The PDK used here is IHP SG13G2 with a modified .lib file: the timing, capacitance and power values were changed, while the .lef, .gds and wire RC files are unchanged. All results below are for the modified .lib, and differ from what the original PDK gives.

File: src/rtl/switch_input_pkg.sv
// switch_input_pkg: register offsets and CTRL bit positions for the switch input peripheral.
package switch_input_pkg;
  localparam logic [1:0] SW_LO = 2'd0;
  localparam logic [1:0] SW_HI = 2'd1;
  localparam logic [1:0] KEY   = 2'd2;
  localparam logic [1:0] CTRL  = 2'd3;
  localparam int EN   = 0;
  localparam int PEND = 1;
  function automatic logic [31:0] ctrl_word(input logic pend, input logic en);
    return {30'b0, pend, en};
  endfunction
endpackage

File: src/rtl/switch_input_if.sv
// switch_input_if: CPU bus port of the switch input peripheral.
interface switch_input_if;
  logic [1:0]  addr;
  logic        we;
  logic [3:0]  byteen;
  logic [31:0] WD;
  logic [31:0] RD;
  logic        irq;
  modport master (output addr, we, byteen, WD, input RD, irq);
  modport slave  (input addr, we, byteen, WD, output RD, irq);
endinterface

File: src/rtl/switch_input_sync_debounce.sv
// sync_debounce: two-flop synchroniser plus shared-counter debounce over a W-bit vector.
module sync_debounce #(
  parameter int W          = 72,
  parameter int DEBOUNCE_N = 500000,
  parameter int CNT_W      = 20
) (
  input  logic         clk,
  input  logic         reset,
  input  logic [W-1:0] raw,
  output logic [W-1:0] deb,
  output logic         changed
);
  localparam logic [CNT_W-1:0] LAST = CNT_W'(DEBOUNCE_N - 1);
  logic [W-1:0]     s1, s2, snap;
  logic [CNT_W-1:0] cnt;
  logic             stable, full;
  assign stable  = s2 == snap;
  assign full    = cnt == LAST;
  // Pulses in the cycle whose closing edge loads a new value into deb.
  assign changed = stable && full && s2 != deb;
  always_ff @(posedge clk) begin
    if (reset) begin
      s1   <= '0;
      s2   <= '0;
      snap <= '0;
      cnt  <= '0;
      deb  <= '0;
    end else begin
      s1   <= raw;
      s2   <= s1;
      snap <= s2;
      cnt  <= !stable ? '0 : full ? cnt : cnt + 1'b1;
      if (stable && full) deb <= s2;
    end
  end
endmodule

File: src/rtl/switch_input.sv
// switch_input: debounced DIP switch / push-button port with maskable change interrupt.
module switch_input
  import switch_input_pkg::*;
#(
  parameter int DEBOUNCE_N = 500000,
  parameter int CNT_W      = 20
) (
  input  logic          clk,
  input  logic          reset,
  input  logic [63:0]   dip_sw,
  input  logic [7:0]    key,
  switch_input_if.slave bus
);
  logic [71:0] deb;
  logic        changed, enable, pending, ctrl_wr;
  sync_debounce #(.W(72), .DEBOUNCE_N(DEBOUNCE_N), .CNT_W(CNT_W)) u_deb (
    .clk     (clk),
    .reset   (reset),
    .raw     ({key, dip_sw}),
    .deb     (deb),
    .changed (changed)
  );
  assign ctrl_wr = bus.we && bus.byteen[0] && bus.addr == CTRL;
  // A change detected with enable set beats a clear in the same cycle.
  always_ff @(posedge clk) begin
    if (reset) begin
      enable  <= 1'b0;
      pending <= 1'b0;
    end else begin
      if (ctrl_wr) enable <= bus.WD[EN];
      pending <= (changed && enable) ? 1'b1 : (ctrl_wr && bus.WD[PEND]) ? 1'b0 : pending;
    end
  end
  always_comb begin
    bus.RD = bus.addr == SW_LO ? deb[31:0] :
             bus.addr == SW_HI ? deb[63:32] :
             bus.addr == KEY   ? {24'b0, deb[71:64]} : ctrl_word(pending, enable);
  end
  assign bus.irq = pending & enable;
endmodule

File: src/flat_wrapper.sv
// flat-port wrapper written by rule: the top's interface ports become plain ports
module switch_input_flat import switch_input_pkg::*;
#(
  parameter int DEBOUNCE_N = 500000,
  parameter int CNT_W      = 20
)
  (clk, reset, dip_sw, key, bus_addr, bus_we, bus_byteen, bus_WD, bus_RD, bus_irq);
  switch_input_if bus_i ();
  input  logic clk;
  input  logic reset;
  input  logic [63:0] dip_sw;
  input  logic [7:0] key;
  input wire logic [$bits(bus_i.addr)-1:0] bus_addr;
  input wire logic [$bits(bus_i.we)-1:0] bus_we;
  input wire logic [$bits(bus_i.byteen)-1:0] bus_byteen;
  input wire logic [$bits(bus_i.WD)-1:0] bus_WD;
  output wire logic [$bits(bus_i.RD)-1:0] bus_RD;
  output wire logic [$bits(bus_i.irq)-1:0] bus_irq;
  assign bus_i.addr = bus_addr;
  assign bus_i.we = bus_we;
  assign bus_i.byteen = bus_byteen;
  assign bus_i.WD = bus_WD;
  assign bus_RD = bus_i.RD;
  assign bus_irq = bus_i.irq;
  switch_input #(.DEBOUNCE_N(DEBOUNCE_N), .CNT_W(CNT_W)) u_core (.clk(clk), .reset(reset), .dip_sw(dip_sw), .key(key), .bus(bus_i));
endmodule
File: config.mk
export PLATFORM = ihp-sg13g2
export DESIGN_NAME = switch_input_flat
export DESIGN_NICKNAME = d
export VERILOG_FILES = /design/src/rtl/switch_input_pkg.sv /design/src/rtl/switch_input_if.sv /design/src/rtl/switch_input_sync_debounce.sv /design/src/rtl/switch_input.sv /design/src/flat_wrapper.sv
export SDC_FILE = /design/constraint.sdc
export NUM_CORES = 1
export LEC_CHECK = 0
export CORE_MARGIN = 20
export CORE_UTILIZATION = 60
export CTS_CLUSTER_DIAMETER = 80
export DETAILED_ROUTE_END_ITERATION = 16
export DONT_BUFFER_PORTS = 1
export HOLD_SLACK_MARGIN = 0.03
export LIB_FILES = /design/modified/sg13g2_stdcell_typ_1p20V_25C.lib
export PLACE_DENSITY = 0.84
export SETUP_SLACK_MARGIN = 0.2
export SYNTH_ARGS = -nofsm -noshare
export SYNTH_HDL_FRONTEND = slang
export SYNTH_SLANG_ARGS = --single-unit
File: constraint.sdc
create_clock -name clk -period 3.9 [get_ports clk]
set_input_delay 0.195 -clock clk [delete_from_list [all_inputs] [get_ports clk]]
set_output_delay 0.195 -clock clk [all_outputs]
set_load 0.01 [all_outputs]
File: ihp-sg13g2_excerpts/config.mk
# From ihp-sg13g2/config.mk (excerpt)
# The design's config.mk overrides what is set with ?=.
export DONT_USE_CELLS += \
sg13g2_lgcp_1 \
sg13g2_sighold \
sg13g2_slgcp_1 \
sg13g2_dfrbp_2
export MIN_ROUTING_LAYER    ?= Metal2
export MAX_ROUTING_LAYER    ?= Metal5
File: ihp-sg13g2_excerpts/tech.lef
# From ihp-sg13g2/lef/sg13g2_tech.lef (excerpt)
LAYER Metal1
  TYPE ROUTING ;
  DIRECTION HORIZONTAL ;
  PITCH 0.42 ;
  WIDTH 0.16 ;
END Metal1
LAYER Metal2
  TYPE ROUTING ;
  DIRECTION VERTICAL ;
  PITCH 0.48 ;
  WIDTH 0.20 ;
END Metal2
LAYER Metal3
  TYPE ROUTING ;
  DIRECTION HORIZONTAL ;
  PITCH 0.42 ;
  WIDTH 0.20 ;
END Metal3
LAYER Metal4
  TYPE ROUTING ;
  DIRECTION VERTICAL ;
  PITCH 0.48 ;
  WIDTH 0.20 ;
END Metal4
LAYER Metal5
  TYPE ROUTING ;
  DIRECTION HORIZONTAL ;
  PITCH 0.42 ;
  WIDTH 0.20 ;
END Metal5
# From ihp-sg13g2/lef/sg13g2_stdcell.lef (excerpt)
SITE CoreSite
  CLASS CORE ;
  SIZE 0.48 BY 3.78 ;
END CoreSite
File: ihp-sg13g2_excerpts/setRC.tcl
# From ihp-sg13g2/setRC.tcl (excerpt)
# kohm/um and pF/um, for estimates until the routed wires are extracted.
set_layer_rc -layer Metal2 -resistance 2.53519E-03 -capacitance 1.69121E-04
set_layer_rc -layer Metal3 -resistance 1.54329E-03 -capacitance 1.82832E-04
set_layer_rc -layer Metal4 -resistance 6.31424E-04 -capacitance 1.66454E-04
set_layer_rc -layer Metal5 -resistance 6.84051E-04 -capacitance 8.57431E-05
set_wire_rc -signal -resistance 2.07259E-03 -capacitance 1.73072E-04
set_wire_rc -clock -resistance 2.48603E-03 -capacitance 1.44812E-04
File: ihp-sg13g2_excerpts/modified/cells.lib
/* Modified .lib (not the original IHP SG13G2 values) */
/* Excerpt of the modified library that the flow read. It holds, for a selection of cell families,
   the type with the most total area after synthesis of run 1. It also covers part of the worst
   setup path after layout of run 1. Delay tables are given for some arcs of that path, cut to the
   rows and columns near its slews and loads. Where several tables fit an arc's edges, the slowest
   sets its delay; tables that set no delay on this path are left out. The other tables are samples,
   cut to their first index points. Everything else is left out. */
/* /design/modified/sg13g2_stdcell_typ_1p20V_25C.lib (modified) */
library (sg13g2_stdcell_typ_1p20V_25C) {
  delay_model : table_lookup;
  capacitive_load_unit (1,pf);
  leakage_power_unit : "1pW";
  time_unit : "1ns";
  voltage_unit : "1V";
  nom_voltage : 1.2;
  power_lut_template (POWER_7x7ds1) {
    variable_1 : input_transition_time;
    variable_2 : total_output_net_capacitance;
  }
  lu_table_template (TIMING_DELAY_7x7ds1) {
    variable_1 : input_net_transition;
    variable_2 : total_output_net_capacitance;
  }
  power_lut_template (passive_POWER_7x1ds1) {
    variable_1 : input_transition_time;
  }
  cell (sg13g2_a21oi_1) {
    area : 9.072;
    cell_leakage_power : 60.6728;
    pin (Y) {
      direction : "output";
      function : "!((A1*A2)+B1)";
      max_capacitance : 0.3;
      timing () {
        related_pin : "A1";
        timing_sense : negative_unate;
        timing_type : combinational;
        cell_rise (TIMING_DELAY_7x7ds1) {
          index_1 ("0.0186, 0.0966");
          index_2 ("0.001, 0.0234");
          values ( \
            "0.0370591, 0.141175", \
            "0.0573918, 0.166818" \
          );
        }
      }
    }
    pin (A1) {
      direction : "input";
      capacitance : 0.00328517;
    }
    pin (A2) {
      direction : "input";
      capacitance : 0.00332394;
    }
    pin (B1) {
      direction : "input";
      capacitance : 0.00313734;
    }
  }
  cell (sg13g2_and4_1) {
    area : 14.5152;
    cell_leakage_power : 101.779;
    pin (X) {
      direction : "output";
      function : "(A*B*C*D)";
      max_capacitance : 0.3;
      timing () {
        related_pin : "A";
        timing_sense : positive_unate;
        timing_type : combinational;
        cell_rise (TIMING_DELAY_7x7ds1) {
          index_1 ("0.0186, 0.0966");
          index_2 ("0.001, 0.0234");
          values ( \
            "0.143367, 0.247779", \
            "0.181264, 0.28654" \
          );
        }
      }
    }
    pin (A) {
      direction : "input";
      capacitance : 0.0021091;
    }
    pin (B) {
      direction : "input";
      capacitance : 0.00222125;
    }
    pin (C) {
      direction : "input";
      capacitance : 0.00221716;
    }
    pin (D) {
      direction : "input";
      capacitance : 0.00222424;
    }
  }
  cell (sg13g2_buf_1) {
    area : 7.2576;
    cell_leakage_power : 55.1585;
    pin (X) {
      direction : "output";
      function : "A";
      max_capacitance : 0.3;
      timing () {
        related_pin : "A";
        timing_sense : positive_unate;
        timing_type : combinational;
        cell_fall (TIMING_DELAY_7x7ds1) {
          index_1 ("0.0966, 0.174, 0.3294, 0.6408");
          index_2 ("0.0234, 0.039, 0.0648");
          values ( \
            "0.110866, 0.138126, 0.18293", \
            "0.127502, 0.154847, 0.19977", \
            "0.151779, 0.179051, 0.224023", \
            "0.185072, 0.212371, 0.257236" \
          );
        }
      }
    }
    pin (A) {
      direction : "input";
      capacitance : 0.00233129;
    }
  }
  cell (sg13g2_dfrbpq_1) {
    area : 48.9888;
    cell_leakage_power : 280.784;
    pin (Q) {
      direction : "output";
      function : "IQ";
      max_capacitance : 0.3;
      timing () {
        related_pin : "CLK";
        timing_sense : non_unate;
        timing_type : rising_edge;
        cell_rise (TIMING_DELAY_7x7ds1) {
          index_1 ("0.0186, 0.0966, 0.174");
          index_2 ("0.001, 0.0234");
          values ( \
            "0.178196, 0.252574", \
            "0.221027, 0.29606", \
            "0.250289, 0.325185" \
          );
        }
      }
    }
    pin (CLK) {
      direction : "input";
      capacitance : 0.00232653;
      internal_power () {
        rise_power (passive_POWER_7x1ds1) {
          index_1 ("0.0186, 0.0966, 0.174");
          values ( \
            "0.0166807, 0.0160974, 0.0161372" \
          );
        }
      }
    }
    pin (D) {
      direction : "input";
      capacitance : 0.00119248;
    }
    pin (RESET_B) {
      direction : "input";
      capacitance : 0.00427279;
    }
    ff (IQ,IQN) {
      clear : "RESET_B'";
      clocked_on : "CLK";
      next_state : "D";
    }
  }
  cell (sg13g2_inv_1) {
    area : 5.4432;
    cell_leakage_power : 58.593;
    pin (Y) {
      direction : "output";
      function : "!(A)";
      max_capacitance : 0.3;
      timing () {
        related_pin : "A";
        timing_sense : negative_unate;
        timing_type : combinational;
        cell_rise (TIMING_DELAY_7x7ds1) {
          index_1 ("0.0186, 0.0966, 0.174");
          index_2 ("0.001, 0.0234");
          values ( \
            "0.0160405, 0.0662196", \
            "0.0310701, 0.0993556", \
            "0.0385783, 0.125603" \
          );
        }
      }
    }
    pin (A) {
      direction : "input";
      capacitance : 0.00326889;
    }
  }
  cell (sg13g2_mux2_1) {
    area : 18.144;
    cell_leakage_power : 172.437;
    pin (X) {
      direction : "output";
      function : "(!S*A0)+(S*A1)";
      max_capacitance : 0.3;
      timing () {
        related_pin : "S";
        timing_sense : negative_unate;
        timing_type : combinational;
        when : "(A0 * !A1)";
        cell_rise (TIMING_DELAY_7x7ds1) {
          index_1 ("0.0186, 0.0966, 0.174");
          index_2 ("0.001, 0.0234");
          values ( \
            "0.122496, 0.195892", \
            "0.157795, 0.231302", \
            "0.179747, 0.253227" \
          );
        }
      }
      internal_power () {
        related_pin : "S";
        rise_power (POWER_7x7ds1) {
          index_1 ("0.0186, 0.0966");
          index_2 ("0.001, 0.0234");
          values ( \
            "0.00934907, 0.00974109", \
            "0.00925499, 0.00962713" \
          );
        }
      }
    }
    pin (A0) {
      direction : "input";
      capacitance : 0.00236347;
    }
    pin (A1) {
      direction : "input";
      capacitance : 0.00245192;
    }
    pin (S) {
      direction : "input";
      capacitance : 0.00429276;
    }
  }
  cell (sg13g2_nand2_1) {
    area : 7.2576;
    cell_leakage_power : 43.0602;
    pin (Y) {
      direction : "output";
      function : "!(A*B)";
      max_capacitance : 0.3;
    }
    pin (A) {
      direction : "input";
      capacitance : 0.00305909;
    }
    pin (B) {
      direction : "input";
      capacitance : 0.00315681;
    }
  }
  cell (sg13g2_nand4_1) {
    area : 10.8864;
    pin (Y) {
      direction : "output";
      function : "!(A*B*C*D)";
      max_capacitance : 0.3;
      timing () {
        related_pin : "C";
        timing_sense : negative_unate;
        timing_type : combinational;
        cell_fall (TIMING_DELAY_7x7ds1) {
          index_1 ("0.0966, 0.174, 0.3294");
          index_2 ("0.001, 0.0234");
          values ( \
            "0.11113, 0.304328", \
            "0.130129, 0.33196", \
            "0.158191, 0.38159" \
          );
        }
      }
    }
    pin (A) {
      direction : "input";
      capacitance : 0.00304329;
    }
    pin (B) {
      direction : "input";
      capacitance : 0.00319096;
    }
    pin (C) {
      direction : "input";
      capacitance : 0.00321081;
    }
    pin (D) {
      direction : "input";
      capacitance : 0.0031793;
    }
  }
  cell (sg13g2_nor2b_1) {
    area : 9.072;
    cell_leakage_power : 71.6419;
    pin (Y) {
      direction : "output";
      function : "!(A+!B_N)";
      max_capacitance : 0.3;
      internal_power () {
        related_pin : "B_N";
        rise_power (POWER_7x7ds1) {
          index_1 ("0.0186, 0.0966, 0.174");
          index_2 ("0.001, 0.0234");
          values ( \
            "0.00484608, 0.00503185", \
            "0.00473543, 0.00497321", \
            "0.00469839, 0.00491679" \
          );
        }
      }
    }
    pin (A) {
      direction : "input";
      capacitance : 0.00280654;
    }
    pin (B_N) {
      direction : "input";
      capacitance : 0.00217529;
    }
  }
  cell (sg13g2_nor4_2) {
    area : 21.7728;
    pin (Y) {
      direction : "output";
      function : "!(A+B+C+D)";
      max_capacitance : 0.6;
      timing () {
        related_pin : "A";
        timing_sense : negative_unate;
        timing_type : combinational;
        cell_rise (TIMING_DELAY_7x7ds1) {
          index_1 ("0.174, 0.3294");
          index_2 ("0.001, 0.0468, 0.078");
          values ( \
            "0.134916, 0.379856, 0.542877", \
            "0.154825, 0.410057, 0.573612" \
          );
        }
      }
    }
    pin (A) {
      direction : "input";
      capacitance : 0.00552852;
    }
    pin (B) {
      direction : "input";
      capacitance : 0.00548847;
    }
    pin (C) {
      direction : "input";
      capacitance : 0.00544518;
    }
    pin (D) {
      direction : "input";
      capacitance : 0.00531261;
    }
  }
  cell (sg13g2_o21ai_1) {
    area : 9.072;
    cell_leakage_power : 108.91;
    pin (Y) {
      direction : "output";
      function : "!((A1+A2)*B1)";
      max_capacitance : 0.3;
      timing () {
        related_pin : "A1";
        timing_sense : negative_unate;
        timing_type : combinational;
        cell_rise (TIMING_DELAY_7x7ds1) {
          index_1 ("0.0186, 0.0966");
          index_2 ("0.001, 0.0234, 0.039");
          values ( \
            "0.0888992, 0.297424, 0.440209", \
            "0.126813, 0.340523, 0.483684" \
          );
        }
      }
    }
    pin (A1) {
      direction : "input";
      capacitance : 0.00286582;
    }
    pin (A2) {
      direction : "input";
      capacitance : 0.00283951;
    }
    pin (B1) {
      direction : "input";
      capacitance : 0.00272819;
    }
  }
  cell (sg13g2_or4_1) {
    area : 14.5152;
    cell_leakage_power : 59.5723;
    pin (X) {
      direction : "output";
      function : "(A+B+C+D)";
      max_capacitance : 0.3;
      timing () {
        related_pin : "A";
        timing_sense : positive_unate;
        timing_type : combinational;
        cell_rise (TIMING_DELAY_7x7ds1) {
          index_1 ("0.0186, 0.0966, 0.174");
          index_2 ("0.001, 0.0234, 0.039");
          values ( \
            "0.089166, 0.181092, 0.239416", \
            "0.146032, 0.237756, 0.2961", \
            "0.185327, 0.278681, 0.336813" \
          );
        }
      }
    }
    pin (A) {
      direction : "input";
      capacitance : 0.00219967;
    }
    pin (B) {
      direction : "input";
      capacitance : 0.00212258;
    }
    pin (C) {
      direction : "input";
      capacitance : 0.00209473;
    }
    pin (D) {
      direction : "input";
      capacitance : 0.00202495;
    }
  }
  cell (sg13g2_tiehi) {
    area : 7.2576;
    cell_leakage_power : 29.6137;
    pin (L_HI) {
      direction : "output";
      function : "1";
    }
  }
  cell (sg13g2_xnor2_1) {
    area : 14.5152;
    cell_leakage_power : 144.128;
    pin (Y) {
      direction : "output";
      function : "!(A^B)";
      max_capacitance : 0.3;
    }
    pin (A) {
      direction : "input";
      capacitance : 0.00455365;
    }
    pin (B) {
      direction : "input";
      capacitance : 0.00412153;
    }
  }
  cell (sg13g2_xor2_1) {
    area : 14.5152;
    pin (X) {
      direction : "output";
      function : "(A^B)";
      max_capacitance : 0.3;
      timing () {
        related_pin : "A";
        timing_sense : non_unate;
        timing_type : combinational;
        cell_fall (TIMING_DELAY_7x7ds1) {
          index_1 ("0.0186, 0.0966");
          index_2 ("0.001, 0.0234");
          values ( \
            "0.0508895, 0.159798", \
            "0.0843002, 0.202815" \
          );
        }
      }
    }
    pin (A) {
      direction : "input";
      capacitance : 0.00465367;
    }
    pin (B) {
      direction : "input";
      capacitance : 0.00415984;
    }
  }
}
# results with the modified .lib
### Yosys cells after proc, flatten, opt, wreduce, memory -nomap -nowiden

Cells that the tools add are included.

* ROM bits: 0
* output and inout bits: 33
* memories: 0
* bits in registers: 310
* logic and storage cells: 30
* bits in latches: 0
* bits in writable memories: 0
* input bits: 113

* add/subtract/negate cells: 1
* bitwise operators: 2
* shifts and indexed selects: 0
* multiply operators: 0
* divide/modulo/power cells: 0
* eq/ne operators: 6
* reduce and logical (&&, ||, !) cells: 9
* multiplexer cells: 5
* order comparisons: 0

Operators with widths (count)
* $eq A72 B72 Y1: 1
* $ne A72 B72 Y1: 1
* $mux W32: 2
* $add A20 B1 Y20 const B: 1
* $eq A20 B19 Y1 const B: 1
* $mux W8: 1
* $logic_and A1 B1 Y1: 6
* $eq A2 B2 Y1 const B: 2
* $eq A2 B1 Y1 const B: 1
* $logic_not A2 Y1: 1
* $mux W1: 2
* $reduce_bool A2 Y1: 1
* $reduce_or A2 Y1: 1
* $and A1 B1 Y1: 1
* $not A1 Y1: 1

### Longest topological paths before layout

Gate-level depths: netlist of run 1.

* word-level depth: 5
* gate-level depth with buffers: 8
* depth with buffers taken out: 6

### Cells and area by module

Synthesis of run 1 repeated with hierarchy kept, for this count alone.

* cell total of the unflattened synthesis: 1120
* area total of the unflattened synthesis: 24296.4 um^2

Modules (own cells, without submodules)
* sync_debounce: area an instance 23129.7 um^2, cells each 1000, instances 1, seq. area each 15088.6 um^2
* switch_input: area an instance 1166.7 um^2, cells each 120, instances 1, seq. area each 98.0 um^2

### Worst setup path before layout of run 1

No wires, ideal clock.

* kind: register -> register
* from: register u_core.u_deb.cnt[11]
* to: register u_core.u_deb.deb[0]
* data required time: 3.765 ns
* data arrival time: 1.245 ns
* path buffers: 2
* clock period less this slack: 1.380 ns
* cell stages (with the launch flop): 8
* library setup time: 0.135 ns
* setup slack: 2.520 ns
* cells stage by stage: dfrbpq_1 -> or4_1 -> nor4_2 -> and3_1 -> nand4_1 -> buf_4 -> buf_16 -> mux2_1

* cells in the longest elaborated chain, start to end: 2

RTL lines
* from (decl): RTL line switch_input_sync_debounce.sv:15 `logic [CNT_W-1:0] cnt;`
* from (signal assigned): RTL line switch_input_sync_debounce.sv:32 `cnt <= !stable ? '0 : full ? cnt : cnt + 1'b1;`
* $eq A20 B19 Y1: RTL line switch_input_sync_debounce.sv:18 `assign full = cnt == LAST;`
* $logic_and A1 B1 Y1: RTL line switch_input_sync_debounce.sv:33 `if (stable && full) deb <= s2;`
* to (signal assigned): RTL line switch_input_sync_debounce.sv:27 `deb <= '0;`
* to (signal assigned): RTL line switch_input_sync_debounce.sv:33
* to (decl): RTL line switch_input_sync_debounce.sv:10 `output logic [W-1:0] deb,`

Every way passes these cells.
A chain may end at the register's enable or synchronous reset.

### Worst setup path after layout of run 1

* from: register u_core.u_deb.s2[30]
* to: register u_core.u_deb.deb[8]

* cells in the longest elaborated chain, start to end: 2

RTL lines
* from (decl): RTL line switch_input_sync_debounce.sv:14 `logic [W-1:0] s1, s2, snap;`
* from (signal assigned): RTL line switch_input_sync_debounce.sv:24 `s2 <= '0;`
* from (signal assigned): RTL line switch_input_sync_debounce.sv:30 `s2 <= s1;`
* $eq A72 B72 Y1: RTL line switch_input_sync_debounce.sv:17 `assign stable = s2 == snap;`
* $logic_and A1 B1 Y1: RTL line switch_input_sync_debounce.sv:33

Every way passes these cells.

### The excerpt's cells in the synthesized netlist of run 1

Instances and area
* dfrbpq_1: count 310, area 15186.5 um^2
* nor2b_1: count 298, area 2703.5 um^2
* mux2_1: count 73, area 1324.5 um^2
* xnor2_1: count 83, area 1204.8 um^2
* xor2_1: count 76, area 1103.2 um^2
* buf_1: count 49, area 355.6 um^2
* a21oi_1: count 32, area 290.3 um^2
* nand2_1: count 39, area 283.0 um^2
* nand4_1: count 26, area 283.0 um^2
* o21ai_1: count 9, area 81.6 um^2
* inv_1: count 10, area 54.4 um^2
* nor4_2: count 2, area 43.5 um^2
* and4_1: count 2, area 29.0 um^2
* or4_1: count 2, area 29.0 um^2
* tiehi: count 1, area 7.3 um^2
* types not in the excerpt (15): count 100, area 1235.6 um^2
* total: count 1112, area 24214.9 um^2

### Slew, load and delay along the final worst setup path of run 1

Extracted parasitics: loads include the wires, and delays are computed at the effective capacitance, not at the whole load.

* kind: register -> register
* clock arrival at the launching flip-flop: 0.2244 ns

Arc by arc
* dfrbpq_1: arc CLK->Q, edge in and out rise->rise, input wire delay 0.0000 ns, input slew 0.0178 ns, fanout 3, load capacitance 0.0164 pF, cell delay 0.2289 ns
* xor2_1: arc A->X, edge in and out rise->fall, input wire delay 0.0002 ns, input slew 0.0852 ns, fanout 1, load capacitance 0.0194 pF, cell delay 0.1754 ns
* nor4_1: arc C->Y, edge in and out fall->rise, input wire delay 0.0006 ns, input slew 0.1500 ns, fanout 1, load capacitance 0.0160 pF, cell delay 0.2792 ns
* nand4_1: arc C->Y, edge in and out rise->fall, input wire delay 0.0003 ns, input slew 0.2813 ns, fanout 1, load capacitance 0.0142 pF, cell delay 0.2766 ns
* nor4_2: arc A->Y, edge in and out fall->rise, input wire delay 0.0003 ns, input slew 0.2144 ns, fanout 2, load capacitance 0.0097 pF, cell delay 0.1869 ns
* nand4_1: arc A->Y, edge in and out rise->fall, input wire delay 0.0001 ns, input slew 0.1332 ns, fanout 7, load capacitance 0.0483 pF, cell delay 0.5105 ns
* buf_1: arc A->X, edge in and out fall->fall, input wire delay 0.0006 ns, input slew 0.5789 ns, fanout 7, load capacitance 0.0419 pF, cell delay 0.2105 ns
* buf_1: arc A->X, edge in and out fall->fall, input wire delay 0.0006 ns, input slew 0.1082 ns, fanout 8, load capacitance 0.0494 pF, cell delay 0.1580 ns
* buf_1: arc A->X, edge in and out fall->fall, input wire delay 0.0012 ns, input slew 0.1229 ns, fanout 6, load capacitance 0.0372 pF, cell delay 0.1402 ns
* mux2_1: arc S->X, edge in and out fall->rise, input wire delay 0.0008 ns, input slew 0.0944 ns, fanout 1, load capacitance 0.0040 pF, cell delay 0.1668 ns

* data arrival time: 2.5620 ns
* data required time: 3.9882 ns
* setup slack: 1.4262 ns

# results with the modified .lib
==> results.cfg, run 1 <==
[yosys]
synth_comb_area_leader = simple AND/OR/NAND/NOR gates
synth_compound_area_share_pct = 1.64
yosys.area_share.simple_pct = 17.2
synthDistinctLibCells = 30
synth_mux_area_share_pct = 5.78
seq_area_frac_synth_pct = 62.7
avgSynthCellArea_sq_um = 21.8
synth_area_sq_um = 24200
yosysWarnings = 1
yosys.area_share.xor_xnor_pct = 9.53
ys_seq_elements = 310
syn_inst = 1112

[sta]
hold_viol_final = 0
rsz0062_at_grt = false
skew_ps = 8.48
finalMaxSlewViolations = 0
min_period_ps = 2470
worstMarginPinSlew_ps = 579
finalSetupTns_ps = 0
fmax_mhz = 404
slew_headroom_pct = 76.9
drv_fanout = 0
post-route-period-util_pct = 63.4
setup_violations = 0

[placement]
placed_area_sq_um = 25900
place_congestion = 0.515
portBuffers = 0
dp_hpwl_mm = 28.1
dp_cells = 1377

[detailed_routing]
first_pass_iters = 4
wl_metal4_um = 872
metal2_length_mm = 23.2
top_layer = Metal4
wl_metal3_mm = 15.6
vias_per_cell = 5.21
drc = 0
vias = 7715
final_antenna_net_count = 0
wirelength_mm = 39.6
drtIter0Drc = 369
wl_per_cell_um = 26.8

[clock_network]
cts.sink_count = 310
htree_levels = 3
cts_buffer_depth = 3
postCtsSetupBuffers = 0
cts_resized = 0
cts_root_buf = buf_8
cts_tree = built
numCtsBuffers = 48
clk_latency_ps = 230
clkTransAtPathRegs_ps = 20
postCtsHoldBufs = 13

[floorplanning]
die_w_um = 241
num_rows = 52
initial_core_util_pct = 61.4
die_h_um = 241
dieArea_sq_um = 58000
ios = 146
core_area_sq_um = 39400
tap_cells = 0

[global_route]
grt_pass1_vias = 7854
grt_max_degree = 293
grt-ovfl-total = 0
track_usage_pct = 8.71
grt_pass1_wl_mm = 57.3
antenna_found_initial = 0

[run_status]
outcome = completed

[final_layout]
postLayoutCoreUtil_pct = 73.0
layout.cells.non_filler = 1480
fin_area_sq_um = 28800
drive_gt1_share_pct = 3.58
syn_to_final_growth_pct = 18.8
antennaDiodeCount = 0
final.fill_count = 1617
nets = 1593

[worst_hold_path]
hold_class = primary input to register

[setup_path]
worst_setup_path_start_kind = register
cp-end-kind = register
crit_arrival_ps = 2560
cp_data_required_time_ps = 3990
critPathMaxFanout = 8
critPathKind = register to register

[pwr]
leakagePower_nw = 454
vdd_drop_max_mv = 3.69
power_density_nw_per_um2 = 329

[run]
drv_cap = 0
-- metal layers --
layer | track usage [%] | up-vias
Metal1 | - | 4303
Metal2 | 23.4 | 3328
Metal3 | 12.6 | 84
Metal4 | 0.113 | 0
Metal5 | 0 | -
-- cell usage after synthesis --
cell type,count,area (sq um)
nor2_1,23,167
dfrbpq_1,310,15200
a221oi_1,1,14.5
or2_1,1,9.07
nand3b_1,1,12.7
xor2_1,76,1100
a22oi_1,1,10.8
buf_2,1,9.07
mux4_1,2,76.2
nand2b_1,25,227
nor4_1,21,229
nor4_2,2,43.5
mux2_1,73,1320
and4_1,2,29.0
nor3_1,8,72.6
tiehi,1,7.26
and2_1,3,27.2
nand3_1,4,36.3
nor2b_1,298,2700
o21ai_1,9,81.6
or4_1,2,29.0
a21oi_1,32,290
nand2_1,39,283
nand4_1,26,283
and3_1,1,12.7
buf_1,49,356
buf_16,7,318
inv_1,10,54.4
xnor2_1,83,1200
buf_4,1,14.5
-- flip-flops by register name (all words and copies together) (netlist names) --
signal,cells
u_core.enable,1
u_core.pending,1
u_core.u_deb.cnt,20
u_core.u_deb.deb,72
u_core.u_deb.s1,72
u_core.u_deb.s2,72
u_core.u_deb.snap,72
-- stage by stage --
| step | worst slack (ps) | hold slack, ps | power (mW) |
|---|---|---|---|
| 6_report | 1430 | 55.2 | 9.46 |
| 3_3_place_gp | 1440 | 266 | 6.89 |
| 2_1_floorplan | 2520 | 264 | 6.88 |
| 5_1_grt | 1180 | 30.0 | 9.61 |
| 4_1_cts | 1380 | 30.2 | 9.45 |
| 3_5_place_dp | 1400 | 266 | 6.90 |
-- power by group --
| group | internal, mW | total, mW | switching (mW) |
|---|---|---|---|
| Sequential | 6.65 | 6.68 | 0.0290 |
| Clock | 1.73 | 2.56 | 0.825 |
| Combinational | 0.130 | 0.219 | 0.0892 |
| Total | 8.52 | 9.46 | 0.943 |
-- final timing paths --
check | from | end | slack, ps | depth (start not counted)
worst min register to register | u_core.u_deb.s1[35] | u_core.u_deb.s2[35] | 270 | 1
worst max register to register | u_core.u_deb.s2[30] | u_core.u_deb.deb[8] | 1430 | 9
worst max-delay path | u_core.u_deb.s2[30] | u_core.u_deb.deb[8] | 1430 | 9
worst min-delay path | dip_sw[46] | u_core.u_deb.s1[46] | 60 | 1
-- layout make-up --
cell class / count / area [sq um] / area share, %
Inverter: 10 / 54.4 / 0.189
Sequential cell: 310 / 15200 / 52.8
Tie cell: 310 / 2250 / 7.82
Clock buffer: 50 / 2040 / 7.09
Multi-Input combinational cell: 733 / 8270 / 28.7
Timing Repair Buffer: 67 / 969 / 3.37
-- cells by family (layout without fill, tap and decap cells) --
group | after synthesis | count (layout)
XOR/XNOR | 159 | 159
other | 1 | 310
buffers and inverters | 68 | 127
multiplexers | 75 | 75
flip-flops | 310 | 310
AO/OA/AOI/OAI | 43 | 43
AND/OR/NAND/NOR | 456 | 456
-- critical path, stage by stage, from the launching register on --
cell	delay (ps)
dfrbpq_1	230
xor2_1	180
nor4_1	280
nand4_1	280
nor4_2	190
nand4_1	510
buf_1	210
buf_1	160
buf_1	140
mux2_1	170
-- cell usage in the layout, fill, tap and decap left out, types with 2 or more instances in the layout --
master and count:
tiehi 310, nand3_1 4, nand4_1 26, o21ai_1 9, buf_16 40, mux4_1 2
dfrbpq_1 310, nand2b_1 25, a21oi_1 32, nor3_1 8, xnor2_1 83, and2_1 3
buf_1 13, nor2b_1 298, nor4_1 21, nand2_1 39, buf_8 9, inv_1 10
xor2_1 76, nor4_2 2, nor2_1 23, and4_1 2, dlygate4sd3_1 53, or4_1 2
mux2_1 73
No activity file was read; power rests on OpenSTA's default activity.
==> inputs of run 2 (changes only) <==
--- a/config.mk
+++ b/config.mk
@@ -6,13 +6,13 @@
 export NUM_CORES = 1
 export LEC_CHECK = 0
 export CORE_MARGIN = 20
-export CORE_UTILIZATION = 60
+export CORE_UTILIZATION = 55
 export CTS_CLUSTER_DIAMETER = 80
 export DETAILED_ROUTE_END_ITERATION = 16
 export DONT_BUFFER_PORTS = 1
 export HOLD_SLACK_MARGIN = 0.03
 export LIB_FILES = /design/modified/sg13g2_stdcell_typ_1p20V_25C.lib
-export PLACE_DENSITY = 0.84
+export PLACE_DENSITY = 0.81
 export SETUP_SLACK_MARGIN = 0.2
 export SYNTH_ARGS = -nofsm -noshare
 export SYNTH_HDL_FRONTEND = slang
==> constraint.sdc (replaced) <==
create_clock -name clk -period 2 [get_ports clk]
set_input_delay 0.1 -clock clk [delete_from_list [all_inputs] [get_ports clk]]
set_output_delay 0.1 -clock clk [all_outputs]
set_load 0.01 [all_outputs]
# results with the modified .lib
==> run 2 against run 1 <==
  * The flow now finishes with violations (negative hold slack)
  * Design area up 2.7%
  * Fmax up 46%
  * Cell count up 3.2%
  * Clock power up 96%
  * Combinational power up 120%
  * Count of clock-buffer cells in the layout unchanged
  * Clock skew up 1.8 ps
  * Non-clock buffer count up 47
  * Sequential power up 95%
  * Highest routed layer unchanged
==> results.cfg, run 2 (synthesis gave the netlist of run 1 again) <==
[run_status]
outcome = finished with violations
violations = negative hold slack

[placement]
pre_cts_slack_ps = 259
portBuffers = 0
place_congestion = 0.500
dp_hpwl_mm = 28.5

[pwr]
vdd_drop_max_mv = 11.6
leakagePower_nw = 546
power_density_nw_per_um2 = 627

[final_layout]
drive_gt1_share_pct = 4.78
final_common_cell = tiehi
antennaDiodeCount = 0
layout.cells.most_common_list = tiehi (310), dfrbpq_1 (308), nor2b_1 (298)
multi_input_area_sq_um = 8360
nets = 1640
syn_to_final_growth_pct = 22.0
postLayoutCoreUtil_pct = 69.2
final.fill_count = 1801
final-seq-area_sq_um = 15200

[floorplanning]
initial_core_util_pct = 56.7
ios = 146
tap_cells = 0
die_w_um = 250
die_h_um = 250
dieArea_sq_um = 62400
core_area_sq_um = 42700
num_rows = 54

[setup_path]
rr_worst_depth = 10
crit_start = u_core.u_deb.s2[48]
cp-end-kind = register
critPathMaxFanout = 8
crit_arrival_ps = 1780
ff2ff_setup_slack_ps = 310
cp_data_required_time_ps = 2080
r2r-start = u_core.u_deb.s2[48]
worst_setup_path_start_kind = register
timing.rr.end = u_core.u_deb.deb[33]
critPathKind = register to register
endpoint = u_core.u_deb.deb[33]

[clock_network]
clk_latency_ps = 230
cts.sink_count = 310
cts_root_buf = buf_8
cts_tree = built
numCtsBuffers = 48
cts_buffer_depth = 3
htree_levels = 3
clkTransAtPathRegs_ps = 20

[global_route]
antenna_found_initial = 0
grt_pass1_wl_mm = 61.5
track_usage_pct = 8.67
grt-ovfl-total = 0
grt_pass1_vias = 8527
grt_max_degree = 283

[detailed_routing]
vias_per_cell = 5.24
metal2_length_mm = 23.1
wl_per_cell_um = 26.8
first_pass_iters = 4
drc = 0
wirelength_mm = 40.9
drtIter0Drc = 360
wl_metal3_mm = 17.2
wl_metal4_um = 601
vias = 7994
final_antenna_net_count = 0

[sta]
rsz0062_at_grt = false
skew_ps = 10.2
hold_slack_ps = -27.9
finalSetupTns_ps = 0
worstMarginPinSlew_ps = 335
setup_violations = 0
fmax_mhz = 591
setup_ws_ps = 309
post-route-period-util_pct = 84.6
hold_viol_final = 12
finalMaxSlewViolations = 0
slew_headroom_pct = 86.7
drv_fanout = 0
min_period_ps = 1690

[worst_hold_path]
hold_class = primary input to register

[run]
drv_cap = 0
run 2: changes by cell type in the layout (fill, tap and decap cells not counted):
| cell | previous run | this run |
|---|---|---|
| buf_1 | 13 | 20 |
| buf_2 | 1 | 4 |
| buf_4 | 1 | 7 |
| dfrbpq_1 | 310 | 308 |
| dfrbpq_2 | 0 | 2 |
| dlygate4sd3_1 | 53 | 84 |
| nor3_1 | 8 | 7 |
| nor3_2 | 0 | 1 |
| nor4_1 | 21 | 13 |
| nor4_2 | 2 | 10 |
run 2: power breakdown:
part / switching [mW] / internal (mW)
Combinational: 0.187 / 0.296
Clock: 1.63 / 3.38
Sequential: 0.0577 / 13.0
run 2: worst min-delay path by stage:
stage	from	end	slack (ps)	cells past startpoint
floorplan	dip_sw[0]	u_core.u_deb.s1[0]	190	1
global placement	dip_sw[10]	u_core.u_deb.s1[10]	190	1
detailed placement	dip_sw[52]	u_core.u_deb.s1[52]	190	1
CTS	reset	u_core.u_deb.s1[25]	30	1
global route	bus_WD[0]	u_core.enable	50	2
finish	reset	u_core.u_deb.s1[26]	-30	1
run 2: layout make-up:
cell class	count	area share (%)
tie cells	310	7.62
clock buffers	50	6.91
multi-input cells	733	28.3
repair buffers	114	5.55
inverters	10	0.184
flip-flops and latches	310	51.4
run 2: layer usage:
| metal | track usage, % | part of all wire, % | vias to the layer above |
|---|---|---|---|
| Metal1 | - | - | 4384 |
| Metal2 | 22.5 | 57 | 3521 |
| Metal3 | 13.2 | 42 | 89 |
| Metal4 | 0 | 1.5 | 0 |
| Metal5 | 0 | 0 | - |
run 2: timing repair:
item / 4_1_cts / 5_1_grt
hold buffers: 84 / 0
setup buffers: 0 / 5
endpoints found under the setup margin: 0 / 61
resized for setup: 0 / 13
hold endpoints to repair: 81 / 0
run 2: through the flow:
stage          instance area, sq um  total power [mW]  hold slack [ps]  instances
2_1_floorplan                 26500              13.4              188       1421
3_3_place_gp                  26000              13.4              189       1387
3_5_place_dp                  26000              13.5              189       1387
4_1_cts                       29400              18.5             31.5       1521
5_1_grt                       29500              18.8             49.6       1527
6_report                      29500              18.5            -27.9       1527
run 2: critical path, stage by stage (launching register included):
cell      delay, ps
dfrbpq_1        240
xor2_1          170
nor4_2          150
nand4_1         140
buf_1            90
nor4_2          140
nand4_1         180
buf_2           120
buf_4            80
buf_4            80
mux2_1          160
